**src/rtl/chroni_bitmap_expander_if.sv**
```systemverilog
// Request and line-buffer write-port bundle for the chroni bitmap expander.
// The fetch FSM drives the request side and the expander drives the write port.
interface chroni_bitmap_expander_if #(
  parameter int ADDR_W = 11,
  parameter int PIX_W  = 8
);
  logic              wr_en;
  logic [ADDR_W-1:0] wr_addr;
  logic [7:0]        wr_data;
  logic [3:0]        wr_bitmap_bits;
  logic [PIX_W-1:0]  wr_bitmap_on;
  logic [PIX_W-1:0]  wr_bitmap_off;
  logic              wr_transparent;
  logic              wr_double;
  logic              busy;
  logic              buf_wr_en;
  logic [ADDR_W-1:0] buf_wr_addr;
  logic [PIX_W-1:0]  buf_wr_data;

  modport master (
    output wr_en, wr_addr, wr_data, wr_bitmap_bits, wr_bitmap_on, wr_bitmap_off,
           wr_transparent, wr_double,
    input  busy, buf_wr_en, buf_wr_addr, buf_wr_data
  );

  modport slave (
    input  wr_en, wr_addr, wr_data, wr_bitmap_bits, wr_bitmap_on, wr_bitmap_off,
           wr_transparent, wr_double,
    output busy, buf_wr_en, buf_wr_addr, buf_wr_data
  );
endinterface

```
**src/rtl/chroni_bitmap_expander.sv**
```systemverilog
// Expands one bitmap byte (or one raw pixel) into per-cycle line buffer writes, MSB first,
// with optional transparency of '0' bits and 2x horizontal doubling.
module chroni_bitmap_expander #(
  parameter int ADDR_W = 11,
  parameter int PIX_W  = 8
) (
  input  logic                     sys_clk,
  input  logic                     reset_n,
  input  logic                     abort,
  chroni_bitmap_expander_if.slave  bus
);

  typedef enum logic {IDLE, EXPAND} state_t;

  state_t            state_q, state_d;
  logic [3:0]        rem_q, rem_d;
  logic [7:0]        shreg_q, shreg_d;
  logic              phase_q, phase_d;
  logic [ADDR_W-1:0] addr_q, addr_d;
  logic [PIX_W-1:0]  raw_q, raw_d;
  logic [PIX_W-1:0]  on_q, on_d;
  logic [PIX_W-1:0]  off_q, off_d;
  logic              raw_mode_q, raw_mode_d;
  logic              transp_q, transp_d;
  logic              double_q, double_d;
  logic              buf_en_q, buf_en_d;
  logic [ADDR_W-1:0] buf_addr_q, buf_addr_d;
  logic [PIX_W-1:0]  buf_data_q, buf_data_d;

  logic              req_raw;
  logic [3:0]        req_nbits;
  logic [4:0]        req_nslots;

  function automatic logic slot_en(input logic raw, input logic bit_v, input logic transp);
    return raw | bit_v | ~transp;
  endfunction

  function automatic logic [PIX_W-1:0] slot_pix(input logic raw, input logic bit_v,
                                                input logic [PIX_W-1:0] raw_pix,
                                                input logic [PIX_W-1:0] on_pix,
                                                input logic [PIX_W-1:0] off_pix);
    if (raw)        return raw_pix;
    else if (bit_v) return on_pix;
    else            return off_pix;
  endfunction

  always_comb begin
    state_d    = state_q;
    rem_d      = rem_q;
    shreg_d    = shreg_q;
    phase_d    = phase_q;
    addr_d     = addr_q;
    raw_d      = raw_q;
    on_d       = on_q;
    off_d      = off_q;
    raw_mode_d = raw_mode_q;
    transp_d   = transp_q;
    double_d   = double_q;
    buf_en_d   = 1'b0;
    buf_addr_d = '0;
    buf_data_d = '0;

    req_raw    = (bus.wr_bitmap_bits == 4'd0);
    req_nbits  = req_raw ? 4'd1 : ((bus.wr_bitmap_bits > 4'd8) ? 4'd8 : bus.wr_bitmap_bits);
    req_nslots = bus.wr_double ? {req_nbits, 1'b0} : {1'b0, req_nbits};

    unique case (state_q)
      IDLE: begin
        if (bus.wr_en && !abort) begin
          // The first slot is emitted straight from the request so it shows up one cycle later.
          state_d    = EXPAND;
          rem_d      = 4'(req_nslots - 5'd1);
          raw_mode_d = req_raw;
          raw_d      = PIX_W'(bus.wr_data);
          on_d       = bus.wr_bitmap_on;
          off_d      = bus.wr_bitmap_off;
          transp_d   = bus.wr_transparent;
          double_d   = bus.wr_double;
          shreg_d    = bus.wr_double ? bus.wr_data : (bus.wr_data << 1);
          phase_d    = bus.wr_double;
          addr_d     = bus.wr_addr + ADDR_W'(1);
          buf_en_d   = slot_en(req_raw, bus.wr_data[7], bus.wr_transparent);
          buf_addr_d = bus.wr_addr;
          buf_data_d = slot_pix(req_raw, bus.wr_data[7], PIX_W'(bus.wr_data),
                                bus.wr_bitmap_on, bus.wr_bitmap_off);
        end
      end
      EXPAND: begin
        if (abort || rem_q == 4'd0) begin
          state_d = IDLE;
        end else begin
          buf_en_d   = slot_en(raw_mode_q, shreg_q[7], transp_q);
          buf_addr_d = addr_q;
          buf_data_d = slot_pix(raw_mode_q, shreg_q[7], raw_q, on_q, off_q);
          addr_d     = addr_q + ADDR_W'(1);
          rem_d      = rem_q - 4'd1;
          // In 2x mode the current bit is held for a second slot before shifting.
          if (!double_q || phase_q) shreg_d = shreg_q << 1;
          phase_d    = double_q & ~phase_q;
        end
      end
      default: state_d = IDLE;
    endcase
  end

  always_ff @(posedge sys_clk or negedge reset_n) begin
    if (!reset_n) begin
      state_q    <= IDLE;
      rem_q      <= '0;
      shreg_q    <= '0;
      phase_q    <= 1'b0;
      addr_q     <= '0;
      raw_q      <= '0;
      on_q       <= '0;
      off_q      <= '0;
      raw_mode_q <= 1'b0;
      transp_q   <= 1'b0;
      double_q   <= 1'b0;
      buf_en_q   <= 1'b0;
      buf_addr_q <= '0;
      buf_data_q <= '0;
    end else begin
      state_q    <= state_d;
      rem_q      <= rem_d;
      shreg_q    <= shreg_d;
      phase_q    <= phase_d;
      addr_q     <= addr_d;
      raw_q      <= raw_d;
      on_q       <= on_d;
      off_q      <= off_d;
      raw_mode_q <= raw_mode_d;
      transp_q   <= transp_d;
      double_q   <= double_d;
      buf_en_q   <= buf_en_d;
      buf_addr_q <= buf_addr_d;
      buf_data_q <= buf_data_d;
    end
  end

  assign bus.busy        = (state_q == EXPAND);
  assign bus.buf_wr_en   = buf_en_q;
  assign bus.buf_wr_addr = buf_addr_q;
  assign bus.buf_wr_data = buf_data_q;

endmodule

```
**src/flat_wrapper.sv**
```systemverilog
// flat-port wrapper written by rule: the top's interface ports become plain ports
module chroni_bitmap_expander_flat 
#(
  parameter int ADDR_W = 11,
  parameter int PIX_W  = 8
)
  (sys_clk, reset_n, abort, bus_wr_en, bus_wr_addr, bus_wr_data, bus_wr_bitmap_bits, bus_wr_bitmap_on, bus_wr_bitmap_off, bus_wr_transparent, bus_wr_double, bus_busy, bus_buf_wr_en, bus_buf_wr_addr, bus_buf_wr_data);
  chroni_bitmap_expander_if #(.ADDR_W(ADDR_W), .PIX_W(PIX_W)) bus_i ();
  input  logic sys_clk;
  input  logic reset_n;
  input  logic abort;
  input wire logic [$bits(bus_i.wr_en)-1:0] bus_wr_en;
  input wire logic [$bits(bus_i.wr_addr)-1:0] bus_wr_addr;
  input wire logic [$bits(bus_i.wr_data)-1:0] bus_wr_data;
  input wire logic [$bits(bus_i.wr_bitmap_bits)-1:0] bus_wr_bitmap_bits;
  input wire logic [$bits(bus_i.wr_bitmap_on)-1:0] bus_wr_bitmap_on;
  input wire logic [$bits(bus_i.wr_bitmap_off)-1:0] bus_wr_bitmap_off;
  input wire logic [$bits(bus_i.wr_transparent)-1:0] bus_wr_transparent;
  input wire logic [$bits(bus_i.wr_double)-1:0] bus_wr_double;
  output wire logic [$bits(bus_i.busy)-1:0] bus_busy;
  output wire logic [$bits(bus_i.buf_wr_en)-1:0] bus_buf_wr_en;
  output wire logic [$bits(bus_i.buf_wr_addr)-1:0] bus_buf_wr_addr;
  output wire logic [$bits(bus_i.buf_wr_data)-1:0] bus_buf_wr_data;
  assign bus_i.wr_en = bus_wr_en;
  assign bus_i.wr_addr = bus_wr_addr;
  assign bus_i.wr_data = bus_wr_data;
  assign bus_i.wr_bitmap_bits = bus_wr_bitmap_bits;
  assign bus_i.wr_bitmap_on = bus_wr_bitmap_on;
  assign bus_i.wr_bitmap_off = bus_wr_bitmap_off;
  assign bus_i.wr_transparent = bus_wr_transparent;
  assign bus_i.wr_double = bus_wr_double;
  assign bus_busy = bus_i.busy;
  assign bus_buf_wr_en = bus_i.buf_wr_en;
  assign bus_buf_wr_addr = bus_i.buf_wr_addr;
  assign bus_buf_wr_data = bus_i.buf_wr_data;
  chroni_bitmap_expander #(.ADDR_W(ADDR_W), .PIX_W(PIX_W)) u_core (.sys_clk(sys_clk), .reset_n(reset_n), .abort(abort), .bus(bus_i));
endmodule
```
**config.mk**
```make
export PLATFORM = ihp-sg13g2
export DESIGN_NAME = chroni_bitmap_expander_flat
export DESIGN_NICKNAME = d
export VERILOG_FILES = /design/src/rtl/chroni_bitmap_expander_if.sv /design/src/rtl/chroni_bitmap_expander.sv /design/src/flat_wrapper.sv
export SDC_FILE = /design/constraint.sdc
export NUM_CORES = 1
export LEC_CHECK = 0
export BUFFER_PORTS_ARGS = -buffer_cell sg13g2_buf_2
export CORE_ASPECT_RATIO = 1.2
export CORE_UTILIZATION = 58
export CTS_BUF_LIST = sg13g2_buf_4 sg13g2_buf_8
export DETAILED_ROUTE_END_ITERATION = 8
export PLACE_DENSITY_LB_ADDON = 0.08
export SYNTH_ARGS = -nofsm -noshare
export SYNTH_HDL_FRONTEND = slang
export SYNTH_SLANG_ARGS = --single-unit
```
**constraint.sdc**
```tcl
create_clock -name sys_clk -period 1.6 [get_ports sys_clk]
set_input_delay 0.16 -clock sys_clk [delete_from_list [all_inputs] [get_ports sys_clk]]
set_output_delay 0.16 -clock sys_clk [all_outputs]
set_load 0.03 [all_outputs]
```
**ihp-sg13g2_excerpts/config.mk**
```make
# From ihp-sg13g2/config.mk (excerpt)
# The design's config.mk overrides what is set with ?=.
export DONT_USE_CELLS += \
sg13g2_lgcp_1 \
sg13g2_sighold \
sg13g2_slgcp_1 \
sg13g2_dfrbp_2
export IO_PLACER_V ?= Metal2
export IO_PLACER_H ?= Metal3
export MIN_ROUTING_LAYER    ?= Metal2
export MAX_ROUTING_LAYER    ?= Metal5
```
**ihp-sg13g2_excerpts/tech.lef**
```lef
# From ihp-sg13g2/lef/sg13g2_tech.lef (excerpt)
LAYER Metal2
  TYPE ROUTING ;
  DIRECTION VERTICAL ;
  PITCH 0.48 ;
  WIDTH 0.20 ;
END Metal2
LAYER Metal3
  TYPE ROUTING ;
  DIRECTION HORIZONTAL ;
  PITCH 0.42 ;
  WIDTH 0.20 ;
END Metal3
LAYER Metal4
  TYPE ROUTING ;
  DIRECTION VERTICAL ;
  PITCH 0.48 ;
  WIDTH 0.20 ;
END Metal4
LAYER Metal5
  TYPE ROUTING ;
  DIRECTION HORIZONTAL ;
  PITCH 0.42 ;
  WIDTH 0.20 ;
END Metal5
# From ihp-sg13g2/lef/sg13g2_stdcell.lef (excerpt)
SITE CoreSite
  CLASS CORE ;
  SIZE 0.48 BY 3.78 ;
END CoreSite
```
**ihp-sg13g2_excerpts/setRC.tcl**
```tcl
# From ihp-sg13g2/setRC.tcl (excerpt)
# Resistance in kohm and capacitance in pF, per um of wire. Final timing uses extracted values instead.
set_layer_rc -layer Metal2 -resistance 2.53519E-03 -capacitance 1.69121E-04
set_layer_rc -layer Metal3 -resistance 1.54329E-03 -capacitance 1.82832E-04
set_layer_rc -layer Metal4 -resistance 6.31424E-04 -capacitance 1.66454E-04
set_layer_rc -layer Metal5 -resistance 6.84051E-04 -capacitance 8.57431E-05
set_wire_rc -signal -resistance 2.07259E-03 -capacitance 1.73072E-04
set_wire_rc -clock -resistance 2.48603E-03 -capacitance 1.44812E-04
```
**ihp-sg13g2_excerpts/cells.lib**
```liberty
/* Excerpt of the cell library that the flow read, with its values unchanged. It holds, for a
   selection of cell families, the type with the most instances after synthesis of run 1. Some cells
   of the worst setup path after layout of run 1 are included. Some of that path's arcs have their
   delay table, in full. Other cells, attributes and tables are omitted. */
/* ihp-sg13g2/lib/sg13g2_stdcell_typ_1p20V_25C.lib */
library (sg13g2_stdcell_typ_1p20V_25C) {
  delay_model : table_lookup;
  capacitive_load_unit (1,pf);
  leakage_power_unit : "1pW";
  time_unit : "1ns";
  voltage_unit : "1V";
  nom_temperature : 25;
  nom_voltage : 1.2;
  operating_conditions (sg13g2_stdcell_typ_1p20V_25C) {
    process : 1;
    temperature : 25;
    voltage : 1.2;
  }
  lu_table_template (TIMING_DELAY_7x7ds1) {
    variable_1 : input_net_transition;
    variable_2 : total_output_net_capacitance;
  }
  cell (sg13g2_a21oi_1) {
    area : 9.072;
    cell_leakage_power : 114.477;
    pin (Y) {
      direction : "output";
      function : "!((A1*A2)+B1)";
    }
    pin (A1) {
      direction : "input";
      capacitance : 0.00301392;
    }
    pin (A2) {
      direction : "input";
      capacitance : 0.00304949;
    }
    pin (B1) {
      direction : "input";
      capacitance : 0.00287829;
    }
  }
  cell (sg13g2_and4_1) {
    area : 14.5152;
    pin (X) {
      direction : "output";
      function : "(A*B*C*D)";
      timing () {
        related_pin : "A";
        timing_sense : positive_unate;
        timing_type : combinational;
        cell_rise (TIMING_DELAY_7x7ds1) {
          index_1 ("0.0186, 0.0966, 0.174, 0.3294, 0.6408, 1.263, 2.5074");
          index_2 ("0.001, 0.0234, 0.039, 0.0648, 0.108, 0.18, 0.3");
          values ( \
            "0.113783, 0.19665, 0.242218, 0.314731, 0.434768, 0.634549, 0.966897", \
            "0.14386, 0.227413, 0.2729, 0.345443, 0.465448, 0.665044, 0.997441", \
            "0.168425, 0.252895, 0.298685, 0.371451, 0.491633, 0.691146, 1.02355", \
            "0.205512, 0.291996, 0.338017, 0.410977, 0.531537, 0.730977, 1.06367", \
            "0.258575, 0.351427, 0.397371, 0.469836, 0.589715, 0.788515, 1.12142", \
            "0.332953, 0.439785, 0.486001, 0.559043, 0.678693, 0.87797, 1.20978", \
            "0.438103, 0.566954, 0.618976, 0.693217, 0.813993, 1.01386, 1.3455" \
          );
        }
      }
    }
    pin (A) {
      direction : "input";
      capacitance : 0.00236977;
    }
    pin (B) {
      direction : "input";
      capacitance : 0.00249579;
    }
    pin (C) {
      direction : "input";
      capacitance : 0.00249119;
    }
    pin (D) {
      direction : "input";
      capacitance : 0.00249915;
    }
  }
  cell (sg13g2_dfrbpq_1) {
    area : 48.9888;
    cell_leakage_power : 510.516;
    pin (Q) {
      direction : "output";
      function : "IQ";
      timing () {
        related_pin : "CLK";
        timing_sense : non_unate;
        timing_type : rising_edge;
        cell_rise (TIMING_DELAY_7x7ds1) {
          index_1 ("0.0186, 0.0966, 0.174, 0.3294, 0.6408, 1.263, 2.5074");
          index_2 ("0.001, 0.0234, 0.039, 0.0648, 0.108, 0.18, 0.3");
          values ( \
            "0.156312, 0.221556, 0.264872, 0.336742, 0.456284, 0.655461, 0.98727", \
            "0.193883, 0.259702, 0.303134, 0.374646, 0.494267, 0.693571, 1.02603", \
            "0.219552, 0.28525, 0.328671, 0.400172, 0.519756, 0.718981, 1.05283", \
            "0.258003, 0.323679, 0.367198, 0.438686, 0.558207, 0.75734, 1.0894", \
            "0.313349, 0.378983, 0.422406, 0.494019, 0.613563, 0.812697, 1.14462", \
            "0.389671, 0.455303, 0.498808, 0.570266, 0.689911, 0.889149, 1.22102", \
            "0.492522, 0.55849, 0.601935, 0.673454, 0.793027, 0.992345, 1.32417" \
          );
        }
      }
    }
    pin (CLK) {
      direction : "input";
      capacitance : 0.00276968;
    }
    pin (D) {
      direction : "input";
      capacitance : 0.00141962;
    }
    pin (RESET_B) {
      direction : "input";
      capacitance : 0.00508666;
    }
    ff (IQ,IQN) {
      clear : "RESET_B'";
      clocked_on : "CLK";
      next_state : "D";
    }
  }
  cell (sg13g2_mux2_1) {
    area : 18.144;
    cell_leakage_power : 246.339;
    pin (X) {
      direction : "output";
      function : "(!S*A0)+(S*A1)";
    }
    pin (A0) {
      direction : "input";
      capacitance : 0.00278055;
    }
    pin (A1) {
      direction : "input";
      capacitance : 0.00288461;
    }
    pin (S) {
      direction : "input";
      capacitance : 0.00505031;
    }
  }
  cell (sg13g2_nand2_1) {
    area : 7.2576;
    cell_leakage_power : 81.2456;
    pin (Y) {
      direction : "output";
      function : "!(A*B)";
    }
    pin (A) {
      direction : "input";
      capacitance : 0.00288593;
    }
    pin (B) {
      direction : "input";
      capacitance : 0.00297812;
    }
  }
  cell (sg13g2_nor3_1) {
    area : 9.072;
    pin (Y) {
      direction : "output";
      function : "!(A+B+C)";
      timing () {
        related_pin : "A";
        timing_sense : negative_unate;
        timing_type : combinational;
        cell_rise (TIMING_DELAY_7x7ds1) {
          index_1 ("0.0186, 0.0966, 0.174, 0.3294, 0.6408, 1.263, 2.5074");
          index_2 ("0.001, 0.0234, 0.039, 0.0648, 0.108, 0.18, 0.3");
          values ( \
            "0.0767666, 0.275602, 0.412142, 0.637529, 1.01487, 1.64369, 2.69153", \
            "0.10234, 0.302984, 0.439952, 0.666129, 1.04405, 1.67329, 2.72087", \
            "0.117871, 0.324683, 0.461865, 0.68812, 1.06613, 1.6956, 2.74491", \
            "0.138629, 0.36402, 0.503558, 0.730314, 1.10864, 1.73853, 2.78774", \
            "0.162883, 0.429912, 0.579687, 0.813857, 1.19485, 1.82446, 2.87327", \
            "0.189889, 0.530382, 0.701577, 0.958264, 1.3575, 1.99605, 3.04455", \
            "0.23146, 0.67351, 0.885641, 1.18532, 1.63072, 2.31122, 3.38852" \
          );
        }
      }
    }
    pin (A) {
      direction : "input";
      capacitance : 0.00301098;
    }
    pin (B) {
      direction : "input";
      capacitance : 0.00302226;
    }
    pin (C) {
      direction : "input";
      capacitance : 0.00289876;
    }
  }
  cell (sg13g2_o21ai_1) {
    area : 9.072;
    cell_leakage_power : 126.64;
    pin (Y) {
      direction : "output";
      function : "!((A1+A2)*B1)";
    }
    pin (A1) {
      direction : "input";
      capacitance : 0.00337155;
    }
    pin (A2) {
      direction : "input";
      capacitance : 0.0033406;
    }
    pin (B1) {
      direction : "input";
      capacitance : 0.00320963;
    }
  }
}
```
The excerpt's cells in the synthesized netlist of run 1
Cells by type: dfrbpq_1 (number 72, area of all instances 3527.2 µm²); o21ai_1 (number 41, area of all instances 372.0 µm²); a21oi_1 (number 40, area of all instances 362.9 µm²); nand2_1 (number 40, area of all instances 290.3 µm²); mux2_1 (number 32, area of all instances 580.6 µm²); and4_1 (number 5, area of all instances 72.6 µm²); nor3_1 (number 5, area of all instances 45.4 µm²); other types (26) (number 192, area of all instances 1917.1 µm²); total (number 427, area of all instances 7167.9 µm²).

Slew, load and delay along the final worst setup path of run 1
With extracted wires. A load is pins plus wire; the timer also models wire resistance, so a delay can differ from the table's value at that load.

Path type: register to register. Clock arrival at the launching flip-flop: 0.3329 ns.

Arc by arc: dfrbpq_1 (arc CLK->Q, edges rise->rise, input wire delay 0.0000 ns, input transition 0.0323 ns, load capacitance 0.0252 pF, arc delay 0.2330 ns); buf_1 (arc A->X, edges rise->rise, input wire delay 0.0003 ns, input transition 0.1081 ns, load capacitance 0.0232 pF, arc delay 0.1516 ns); and4_1 (arc A->X, edges rise->rise, input wire delay 0.0002 ns, input transition 0.1012 ns, load capacitance 0.0085 pF, arc delay 0.1733 ns); a21oi_2 (arc B1->Y, edges rise->fall, input wire delay 0.0001 ns, input transition 0.0585 ns, load capacitance 0.0274 pF, arc delay 0.0686 ns); buf_1 (arc A->X, edges fall->fall, input wire delay 0.0006 ns, input transition 0.0995 ns, load capacitance 0.0223 pF, arc delay 0.1401 ns); nor3_1 (arc A->Y, edges fall->rise, input wire delay 0.0001 ns, input transition 0.0780 ns, load capacitance 0.0131 pF, arc delay 0.2046 ns); mux2_1 (arc S->X, edges rise->fall, input wire delay 0.0001 ns, input transition 0.2025 ns, load capacitance 0.0048 pF, arc delay 0.2100 ns); a221oi_1 (arc B1->Y, edges fall->rise, input wire delay 0.0000 ns, input transition 0.0400 ns, load capacitance 0.0043 pF, arc delay 0.1321 ns).

Arrival: 1.6476 ns. Required time: 1.7914 ns. Slack: 0.1437 ns.

==> summary.md, run 1 <==
| Metric | Value |
|---|---|
| Status | finished, violations left |
| Failing checks | fanout limit |
| Setup_tns | 0 ns |
| Residual DRC count | 0 |
| Skew-Pair Late Insertion Delay | 0.34 ns |
| Largest net degree at the start of global routing | 17 |
| DP Worst Slack | 0.143 ns |
| Post-Route Utilization | 0.703 |
| Synth cell types | 33 |
| DP HPWL | 9910 um |
| Max stage delay on crit path | 0.23 ns |
| Drt pass-1 iters | 4 |
| Routed len/inst | 23.5 um |
| Metal3 usage | 0.130 |
| GP Congestion | 0.488 |
| Metal2 Track Usage GR | 0.218 |
| Setup violators final | 0 |
| Post-CTS sizing | 0 |
| Tapcell count | 0 |
| Mapped Area | 7170 um^2 |
| CTS tree | built |
| Syn Nets | 472 |
| Sw Ratio | 0.235 |
| Worst path buffer plus inverter count | 2 |
| Net Switching | 1.38 mW |
| Clock share of power | 0.216 |
| Post-Syn Area per Cell | 16.8 um^2 |
| Antenna cells | 0 |
| Num CTS Buffers | 17 |
| VDD IR max | 7.78 mV |
| Max-slew violation count | 0 |
| Worst hold start | bus_wr_addr[8] |
| WL final | 12700 um |
| Comb pwr share | 0.202 |
| Worst hold margin | 0.0211 ns |
| LEAKAGE | 271 nW |
| Via count | 3306 |
| Setup bufs post-CTS | 0 |
| CP most frequent cell | buf_1 |
| Reg2reg start | u_core.bus.busy |
| CTS sink count | 72 |
| Seq cells post-synth | 72 |
| Max-Cap Viols | 0 |
| Category of the worst setup path launch point | register |
| Fraction of layout instances using a drive strength above 1 | 0.177 |
| Hold/Removal Path Class | input port to register |
| Worst hold path endpoint | u_core.bus.buf_wr_addr[8] |
| Global-route wire length before repair | 20800 um |
| Core Footprint | 11800 um^2 |
| Pin slew with the least headroom to its limit | 0.374 ns |
| CP Capture Type | register |
| Root buffer cell | buf_4 |
| Max transition margin | 0.851 |
| All-Layer GR Usage | 0.0859 |
| Period minus WS final | 1.46 ns |
| Top-level I/O count | 66 |
| RR Endpoint | u_core.addr_q[8] |
| Metal4 Use GR | 0.00517 |
| Vias in the first global route | 3408 |
| Reg2reg path depth | 7 |
| H-tree levels | 4 |
| Synth Instances | 427 |
| IO Port Bufs | 65 |
| Antenna violations before repair | 0 |
| Starting Density | 0.607 |
| Cells along the critical path | buf_1 > and4_1 > a21oi_2 > buf_1 > nor3_1 > mux2_1 > a221oi_1 |
| Avg Vias per Cell | 6.09 |
| Final worst slack | 0.144 ns |
| Most frequent cells in the layout | dfrbpq_1 (72), buf_2 (71), buf_1 (49) |
| Clock Path Buffers | 2 |
| Placement Rows | 31 |
| Flop pwr share | 0.582 |
| CP required | 1.79 ns |
| Clock Skew | 0.00343 ns |
| FF-to-FF setup slack | 0.14 ns |
| Max-fanout violation count | 1 |
| Synth Warn # | 1 |
| Final nets | 582 |
| PD cells | 706 nW/um^2 |
| Final Hold Fails | 0 |
| Critical path's top delay family | simple AND/OR/NAND/NOR gates |
| Pint | 4.48 mW |
| Cells after DPL | 516 |
| Die footprint | 21400 um^2 |
| CP max stage cell | dfrbpq_1 |
| CTS clk-pin slew, worst paths | 0.03 ns |
| Chip Width | 136 um |
| Post-Layout Cell Count | 543 |
| Commonest non-fill, non-tap cell in the layout | dfrbpq_1 |
| Post-synth top flop | dfrbpq_1 |
| Critical path arrival | 1.65 ns |
| FMAX | 687 MHz |
| DRT iter0 DRCs | 250 |
| Die Y | 157 um |
| Post-route clock period utilization | 0.910 |
| GRT overflow | 0 |
| Layout fillers | 571 |
| Hold depth | 3 |
| Max FO, Critical Path | 6 |
| WS Path Type | register to register |
| Top Usage Layer GRT | Metal2 |
| Sequential-to-total area share from yosys stat | 0.492 |
| Area Overhead vs Synth | 15.8% |
| RSZ-0062 raised after global routing | false |
| Antenna Nets Post-Route | 0 |
## power by group through the flow
stage	Combinational, mW	Sequential, mW	Clock (mW)
floorplan	0.901	3.41	0
global placement	1.14	3.41	0
detailed placement	1.18	3.43	0
CTS	1.19	3.40	1.29
global route	1.33	3.46	1.36
finish	1.18	3.41	1.27
## state kept, by name, summed over array words and instances, names as in the netlist, 4 cells and up
signal                  flops
u_core.off_q                8
u_core.rem_q                4
u_core.bus.buf_wr_data      8
u_core.bus.buf_wr_addr     11
u_core.on_q                 8
u_core.addr_q              11
u_core.raw_q                8
u_core.shreg_q              8
## cell type report
class | instances | area (um^2) | area share
clock buffers | 17 | 392 | 0.0472
clock inverters | 8 | 43.5 | 0.00525
inverters | 29 | 158 | 0.0190
multi-input cells | 293 | 3110 | 0.375
flip-flops and latches | 72 | 3530 | 0.425
repair buffers | 124 | 1070 | 0.129
## kinds of logic (layout without fill, tap and decap cells)
family                    Yosys count  after routing  share of synthesized area
DFF                                72             72                      0.492
buffers and inverters              62            178                     0.0744
muxes                              33             33                     0.0838
and+or+nand+nor                   133            133                      0.166
xor gates and xnor gates           10             10                     0.0203
AOI/OAI and AO/OA                 117            117                      0.164
## cells in the mapped netlist (5+ instances only)
library cell  number  share of area
nor2_1            19          0.019
buf_1             15          0.015
o21ai_1           41          0.052
nor2b_1           21          0.027
a21o_1             5         0.0089
a221oi_1          10          0.020
nor3_1             5         0.0063
inv_1             29          0.022
buf_2              9          0.011
nand2_1           40          0.041
nand2b_1          17          0.022
xnor2_1            9          0.018
dfrbpq_1          72           0.49
mux2_1            32          0.081
and4_1             5          0.010
and2_1             7         0.0089
a22oi_1           20          0.030
buf_8              6          0.020
a21oi_1           40          0.051
## layer usage
metal | routed length [um] | vias to the layer above
Metal2 | 6890 | 1462
Metal3 | 5390 | 87
Metal1 | - | 1757
Metal4 | 458 | 0
Metal5 | 0 | -
## repair_timing
item / CTS / global route
endpoints found under the setup margin: 0 / 0
hold buffers: 1 / 1
hold endpoints to repair: 1 / 1
## per-stage QoR
step | power [mW] | instance area [um^2]
floorplan | 4.31 | 7170
CTS | 5.88 | 8280
finish | 5.86 | 8300
global route | 6.14 | 8300
global placement | 4.56 | 7830
detailed placement | 4.61 | 7830
## worst min-delay path, delay by kind of cell
| kind | cells | cell delay (ns) |
|---|---|---|
| AOI/OAI and AO/OA | 1 | 0.07 |
| buffers and inverters | 2 | 0.10 |
## worst max-delay path by stage
| stage | cells after the start | start | slack, ns | endpoint |
|---|---|---|---|---|
| finish | 7 | u_core.bus.busy | 0.14 | u_core.addr_q[8] |
| global route | 7 | u_core.bus.busy | 0.03 | u_core.addr_q[1] |
| CTS | 7 | u_core.bus.busy | 0.14 | u_core.addr_q[6] |
| detailed placement | 7 | u_core.bus.busy | 0.14 | u_core.addr_q[8] |
| global placement | 7 | u_core.bus.busy | 0.25 | u_core.addr_q[9] |
| floorplan | 7 | u_core.bus.busy | 0.28 | u_core.addr_q[10] |
Note: power is estimated with default switching activity, not from simulation.
==> run 2, diff against run 1 <==
--- a/config.mk
+++ b/config.mk
@@ -7,2 +7,3 @@
 export LEC_CHECK = 0
+export ABC_CLOCK_PERIOD_IN_PS = 1600
 export BUFFER_PORTS_ARGS = -buffer_cell sg13g2_buf_2
==> constraint.sdc (replaced) <==
create_clock -name sys_clk -period 1.6 [get_ports sys_clk]
set_input_delay 0.08 -clock sys_clk [delete_from_list [all_inputs] [get_ports sys_clk]]
set_output_delay 0.08 -clock sys_clk [all_outputs]
set_load 0.03 [all_outputs]
==> run 2 against run 1 <==
  * The flow still finishes with violations (fanout limit)
  * Clock-buffer cell count did not move
  * First-iteration DRC count down 2.8%
  * Global-route usage is 0.45 points higher
  * Final cell count increased by 5.5%
  * Critical endpoint is now u_core.addr_q[9]
  * Largest cell class unchanged
  * Largest power group unchanged
  * Highest routed layer unchanged
==> summary.md, run 2 (synthesis results as in run 1) <==
| Metric | Value |
|---|---|
| Status | finished, violations left |
| Failing checks | fanout limit |
| Core Footprint | 11800 um^2 (unchanged) |
| Top-level I/O count | 66 (unchanged) |
| CTS clk-pin slew, worst paths | 0.03 ns (about the same) |
| Post-route clock period utilization | 0.868 (-0.0423) |
| Final Hold Fails | 0 (unchanged) |
| Max transition margin | 0.875 (+0.0245) |
| Max-fanout violation count | 1 (unchanged) |
| LEAKAGE | 254 nW (-6.3%) |
| All-Layer GR Usage | 0.0904 (+0.00453) |
| Multi-input logic area | 3110 um^2 (unchanged) |
| Metal2 Track Usage GR | 0.242 (+0.0235) |
| Vias in the first global route | 3523 (+3.4%) |
| Worst path buffer plus inverter count | 2 (unchanged) |
| Antenna cells | 0 (unchanged) |
| RSZ-0062 raised after global routing | false |
| FMAX | 720 MHz (+4.9%) |
| Via count | 3456 (+4.5%) |
| Setup violators final | 0 (unchanged) |
| IO Port Bufs | 65 (unchanged) |
| Area Overhead vs Synth | 23.1% |
| Clock Path Buffers | 2 (unchanged) |
| Antenna violations before repair | 0 (unchanged) |
| Clock Skew | 0.00247 ns (-0.000956 ns) |
| Critical path arrival | 1.57 ns (-0.08 ns) |
| Hold/Removal Path Class | input port to register |
| Skew-Pair Late Insertion Delay | 0.33 ns (about the same) |
| GP Congestion | 0.488 (about the same) |
| Placement Rows | 31 (unchanged) |
| Global-route wire length before repair | 21900 um (+5.4%) |
| DP HPWL | 9960 um (+0.58%) |
| Worst hold margin | 0.0737 ns (+0.0527 ns) |
| Avg Vias per Cell | 6.03 (-0.94%) |
| Cells after DPL | 511 (-0.97%) |
| Critical path's top delay family | buffers and inverters |
| Fraction of layout instances using a drive strength above 1 | 0.169 (-0.00751) |
| Top Usage Layer GRT | Metal2 |
| Num CTS Buffers | 17 (unchanged) |
| WS Path Type | register to register |
| Max-slew violation count | 0 (unchanged) |
| CTS tree | built |
| DP Worst Slack | 0.249 ns (+0.106 ns) |
| Final worst slack | 0.211 ns (+0.0677 ns) |
| Max-Cap Viols | 0 (unchanged) |
| Cells along the critical path | buf_1 > buf_1 > a21oi_1 > nor4_2 > mux2_2 > a221oi_1 |
| Post-Route Utilization | 0.747 (+0.0442) |
| CP most frequent cell | buf_1 |
| Setup_tns | 0 ns (unchanged) |
| Category of the worst setup path launch point | register |
| Setup bufs post-CTS | 0 (unchanged) |
| Starting Density | 0.607 (unchanged) |
| CP Capture Type | register |
| Final nets | 612 (+5.2%) |
| Tapcell count | 0 (unchanged) |
| Chip Width | 136 um (unchanged) |
| Pin slew with the least headroom to its limit | 0.313 ns (-0.0615 ns) |
| Layout fillers | 501 (-12%) |
| Most frequent cells in the layout | buf_2 (73), dfrbpq_1 (72), buf_1 (43) |
| Max stage delay on crit path | 0.26 ns (+0.03 ns) |
| Die footprint | 21400 um^2 (unchanged) |
| Metal3 usage | 0.127 (-0.00272) |
| Routed len/inst | 23.4 um (-0.50%) |
| Post-Layout Cell Count | 573 (+5.5%) |
| Register area | 3530 um^2 (unchanged) |
| Metal4 Use GR | 0.00560 (+0.000431) |
| H-tree levels | 4 (unchanged) |
| Die Y | 157 um (unchanged) |
| PD cells | 668 nW/um^2 (-5.4%) |
| Drt pass-1 iters | 4 (unchanged) |
| Residual DRC count | 0 (unchanged) |
| WL final | 13400 um (+5.0%) |
| CTS sink count | 72 (unchanged) |
| CP required | 1.78 ns (about the same) |
| Max FO, Critical Path | 6 (unchanged) |
| Period minus WS final | 1.39 ns (-0.0677 ns) |
| Antenna Nets Post-Route | 0 (unchanged) |
| DRT iter0 DRCs | 243 (-2.8%) |
| Largest net degree at the start of global routing | 17 (unchanged) |
| GRT overflow | 0 (unchanged) |
| VDD IR max | 6.25 mV (-20%) |
| Root buffer cell | buf_4 |
| Commonest non-fill, non-tap cell in the layout | buf_2 |
| CP max stage cell | nor4_2 |
==> run 2: final cells by class <==
| type | instances | share of cell area |
|---|---|---|
| repair buffers | 154 | 0.181 |
| multi-input cells | 293 | 0.352 |
| clock inverters | 8 | 0.00494 |
| flip-flops and latches | 72 | 0.400 |
| clock buffers | 17 | 0.0444 |
| inverters | 29 | 0.0179 |
==> run 2: metal layers <==
layer   routed length (um)  up-vias
Metal1                   -     1824
Metal2                7310     1529
Metal3                5390      103
Metal4                 687        0
Metal5                   0        -
==> run 2: worst paths after layout <==
| check | end | slack (ns) | cells past startpoint | startpoint |
|---|---|---|---|---|
| max | u_core.addr_q[9] | 0.21 | 6 | u_core.bus.busy |
| max in group asynchronous | u_core.raw_q[6] | 0.71 | 4 | reset_n |
| max reg2reg | u_core.addr_q[9] | 0.21 | 6 | u_core.bus.busy |
| min reg2reg | u_core.shreg_q[5] | 0.29 | 2 | u_core.shreg_q[5] |
| min | u_core.rem_q[1] | 0.07 | 4 | bus_wr_bitmap_bits[1] |
| min in group asynchronous | u_core.addr_q[8] | 0.37 | 2 | reset_n |
==> run 2: report_power, final <==
| part | switching [mW] | total, mW | internal, mW |
|---|---|---|---|
| logic | 0.644 | 1.24 | 0.597 |
| registers | 0.249 | 3.41 | 3.16 |
| clock network | 0.476 | 1.24 | 0.767 |
| total | 1.37 | 5.89 | 4.52 |
==> run 2: what timing repair did <==
action,CTS,global route
hold endpoints to repair,38,3
gates resized for setup,0,0
hold buffers,36,1
==> run 2: through the flow <==
stage          instance area [um^2]  total power, mW
2_1_floorplan                  7170             4.31
3_3_place_gp                   7780             4.56
3_5_place_dp                   7780             4.60
4_1_cts                        8810             5.91
5_1_grt                        8820             6.19
6_report                       8820             5.89
==> run 2: worst min-delay path, stage by stage <==
cell,delay [ns]
buf_2,0.08
a21oi_1,0.08
o21ai_1,0.06
nand3_1,0.04
==> run 3, diff against run 2 <==
CTS_CLUSTER_SIZE = 8   (was default)
REMOVE_ABC_BUFFERS = 1   (was default)
==> run 3 against run 2 <==
  * The run still ends with fanout limit unresolved
  * First-iteration DRC count is 24% higher
  * Design area is 0.16% higher
  * Critical path depth is 1 higher
  * Clock skew is 0.0015 ns higher
  * Highest routed layer is now Metal5
  * Largest cell class unchanged
  * Maximum frequency is 6.4% lower
  * Global-route usage is 0.076 points higher
==> summary.md, run 3 (synthesis results as in run 1) <==
| Metric | Value |
|---|---|
| Status | finished, violations left |
| Failing checks | fanout limit |
| RSZ-0062 raised after global routing | false |
| Clock share of power | 0.213 (+0.002) |
| Antenna Nets Post-Route | 0 (unchanged) |
| Hold/Removal Path Class | input port to register |
| Chip Width | 136 um (unchanged) |
| Antenna cells | 0 (unchanged) |
| VDD IR max | 7.53 mV (+21%) |
| Cells after DPL | 511 (unchanged) |
| Largest net degree at the start of global routing | 17 (unchanged) |
| PD cells | 667 nW/um^2 (-0.11%) |
| Post-route clock period utilization | 0.927 (+0.0593) |
| Max FO, Critical Path | 8 (+2) |
| Core Footprint | 11800 um^2 (unchanged) |
| Drt pass-1 iters | 4 (unchanged) |
| Starting Density | 0.607 (unchanged) |
| All-Layer GR Usage | 0.0912 (+0.000763) |
| CTS tree | built |
| Pint | 4.52 mW (-0.10%) |
| Routed len/inst | 23.2 um (-0.48%) |
| CP max stage cell | dfrbpq_1 |
| Max-Cap Viols | 0 (unchanged) |
| Die Y | 157 um (unchanged) |
| DP HPWL | 9740 um (-2.3%) |
| DP Worst Slack | 0.104 ns (-0.145 ns) |
| Global-route wire length before repair | 22200 um (+1.4%) |
| Category of the worst setup path launch point | register |
| Pin slew with the least headroom to its limit | 0.287 ns (-0.0259 ns) |
| Post-DP Area | 7760 um^2 (-0.23%) |
| Tapcell count | 0 (unchanged) |
| Max stage delay on crit path | 0.26 ns (about the same) |
| Comb pwr share | 0.208 (-0.003) |
| Worst hold margin | 0.0583 ns (-0.0155 ns) |
| Sw Ratio | 0.234 (+0.00123) |
| Final nets | 615 (+0.49%) |
| WS Path Type | register to register |
| Layout fillers | 517 (+3.2%) |
| Top-level I/O count | 66 (unchanged) |
| Clock Skew | 0.00400 ns (+0.00153 ns) |
| Skew-Pair Late Insertion Delay | 0.34 ns (about the same) |
| Power, Total | 5.89 mW (about the same) |
| Final Cell Area | 8840 um^2 (+0.16%) |
| DRT iter0 DRCs | 301 (+24%) |
| CTS sink count | 72 (unchanged) |
| Placement Rows | 31 (unchanged) |
| Reg2reg path depth | 7 (+1) |
| Antenna violations before repair | 0 (unchanged) |
| Setup violators final | 0 (unchanged) |
| Net Switching | 1.38 mW (+0.58%) |
| Setup_tns | 0 ns (unchanged) |
| Max-fanout violation count | 1 (unchanged) |
| Die footprint | 21400 um^2 (unchanged) |
| WL final | 13400 um (about the same) |
| Root buffer cell | buf_4 |
| IO Port Bufs | 65 (unchanged) |
| Num CTS Buffers | 17 (unchanged) |
| Cells along the critical path | buf_1 > buf_1 > a21oi_1 > nor4_2 > buf_2 > mux2_1 > nor4_2 |
| Vias in the first global route | 3594 (+2.0%) |
| GP Congestion | 0.483 (-1.1%) |
| H-tree levels | 4 (unchanged) |
| Final Hold Fails | 0 (unchanged) |
| Final worst slack | 0.117 ns (-0.0948 ns) |
| Fraction of layout instances using a drive strength above 1 | 0.158 (-0.0113) |
| Flop pwr share | 0.578 (about the same) |
| Critical path arrival | 1.68 ns (+0.11 ns) |
| Max-slew violation count | 0 (unchanged) |
| FMAX | 674 MHz (-6.4%) |
| Hold depth | 4 (unchanged) |
| Avg Vias per Cell | 6.05 (+0.34%) |
| Residual DRC count | 0 (unchanged) |
| Commonest non-fill, non-tap cell in the layout | dfrbpq_1 |
| Clock Path Buffers | 2 (unchanged) |
| CP required | 1.80 ns (+0.02 ns) |
| CTS clk-pin slew, worst paths | 0.03 ns (about the same) |
| CP Capture Type | register |
| Post-Route Utilization | 0.748 (+0.00123) |
| LEAKAGE | 251 nW (-1.1%) |
| Via count | 3486 (+0.87%) |
| Max transition margin | 0.886 (+0.0103) |
| Post-Layout Cell Count | 576 (+0.52%) |
| Period minus WS final | 1.48 ns (+0.0948 ns) |
| Most frequent cells in the layout | dfrbpq_1 (72), buf_2 (68), buf_1 (51) |
| Multi-input logic area | 3110 um^2 (unchanged) |
| Area Overhead vs Synth | 23.3% |
| GRT overflow | 0 (unchanged) |
| Register area | 3530 um^2 (unchanged) |
-- run 3: cell count changes in the layout (fill, tap and decap cells not counted) --
cell,before,now
buf_1,43,51
dlygate4sd3_1,37,38
buf_2,73,68
buf_4,2,1
-- run 3: final cells by class --
type / instances / share of cell area
flip-flops and latches: 72 / 0.399
multi-input cells: 293 / 0.352
repair buffers: 157 / 0.182
clock buffers: 17 / 0.0444
inverters: 29 / 0.0179
clock inverters: 8 / 0.00493
-- run 3: path summary, 6_finish.rpt --
check | startpoint | end | slack (ns)
worst max-delay path | u_core.bus.busy | u_core.addr_q[10] | 0.12
worst min-delay path | bus_wr_bitmap_bits[1] | u_core.rem_q[1] | 0.06
worst max register to register | u_core.bus.busy | u_core.addr_q[10] | 0.12
worst min register to register | u_core.shreg_q[6] | u_core.shreg_q[6] | 0.29
max in group asynchronous | reset_n | u_core.off_q[3] | 0.73
min in group asynchronous | reset_n | u_core.bus.buf_wr_addr[8] | 0.34
-- run 3: timing repair --
action	CTS	global route
endpoints found under the hold margin	49	0
setup buffers	0	2
endpoints found under the setup margin	0	1
hold buffers	38	0
resized for setup	0	0
-- run 3: power groups by stage --
stage | registers [mW] | clock network, mW | logic (mW)
2_1_floorplan | 3.48 | 0 | 0.700
3_3_place_gp | 3.42 | 0 | 1.14
3_5_place_dp | 3.43 | 0 | 1.16
5_1_grt | 3.46 | 1.36 | 1.37
4_1_cts | 3.41 | 1.27 | 1.23
6_report | 3.41 | 1.26 | 1.23
-- run 3: metal layers --
metal | vias to the layer above | wire length (um) | track usage
Metal4 | 2 | 518 | 0.00495
Metal1 | 1824 | - | -
Metal3 | 84 | 5490 | 0.134
Metal5 | - | 18 | 0
Metal2 | 1576 | 7360 | 0.237
-- run 3: worst max-delay path, delay by kind of cell (launching register included) --
family | cells | cell delay (ns)
mux | 1 | 0.17
simple gates | 2 | 0.32
buf+inv | 3 | 0.49
flops | 1 | 0.26
compound gates | 1 | 0.11
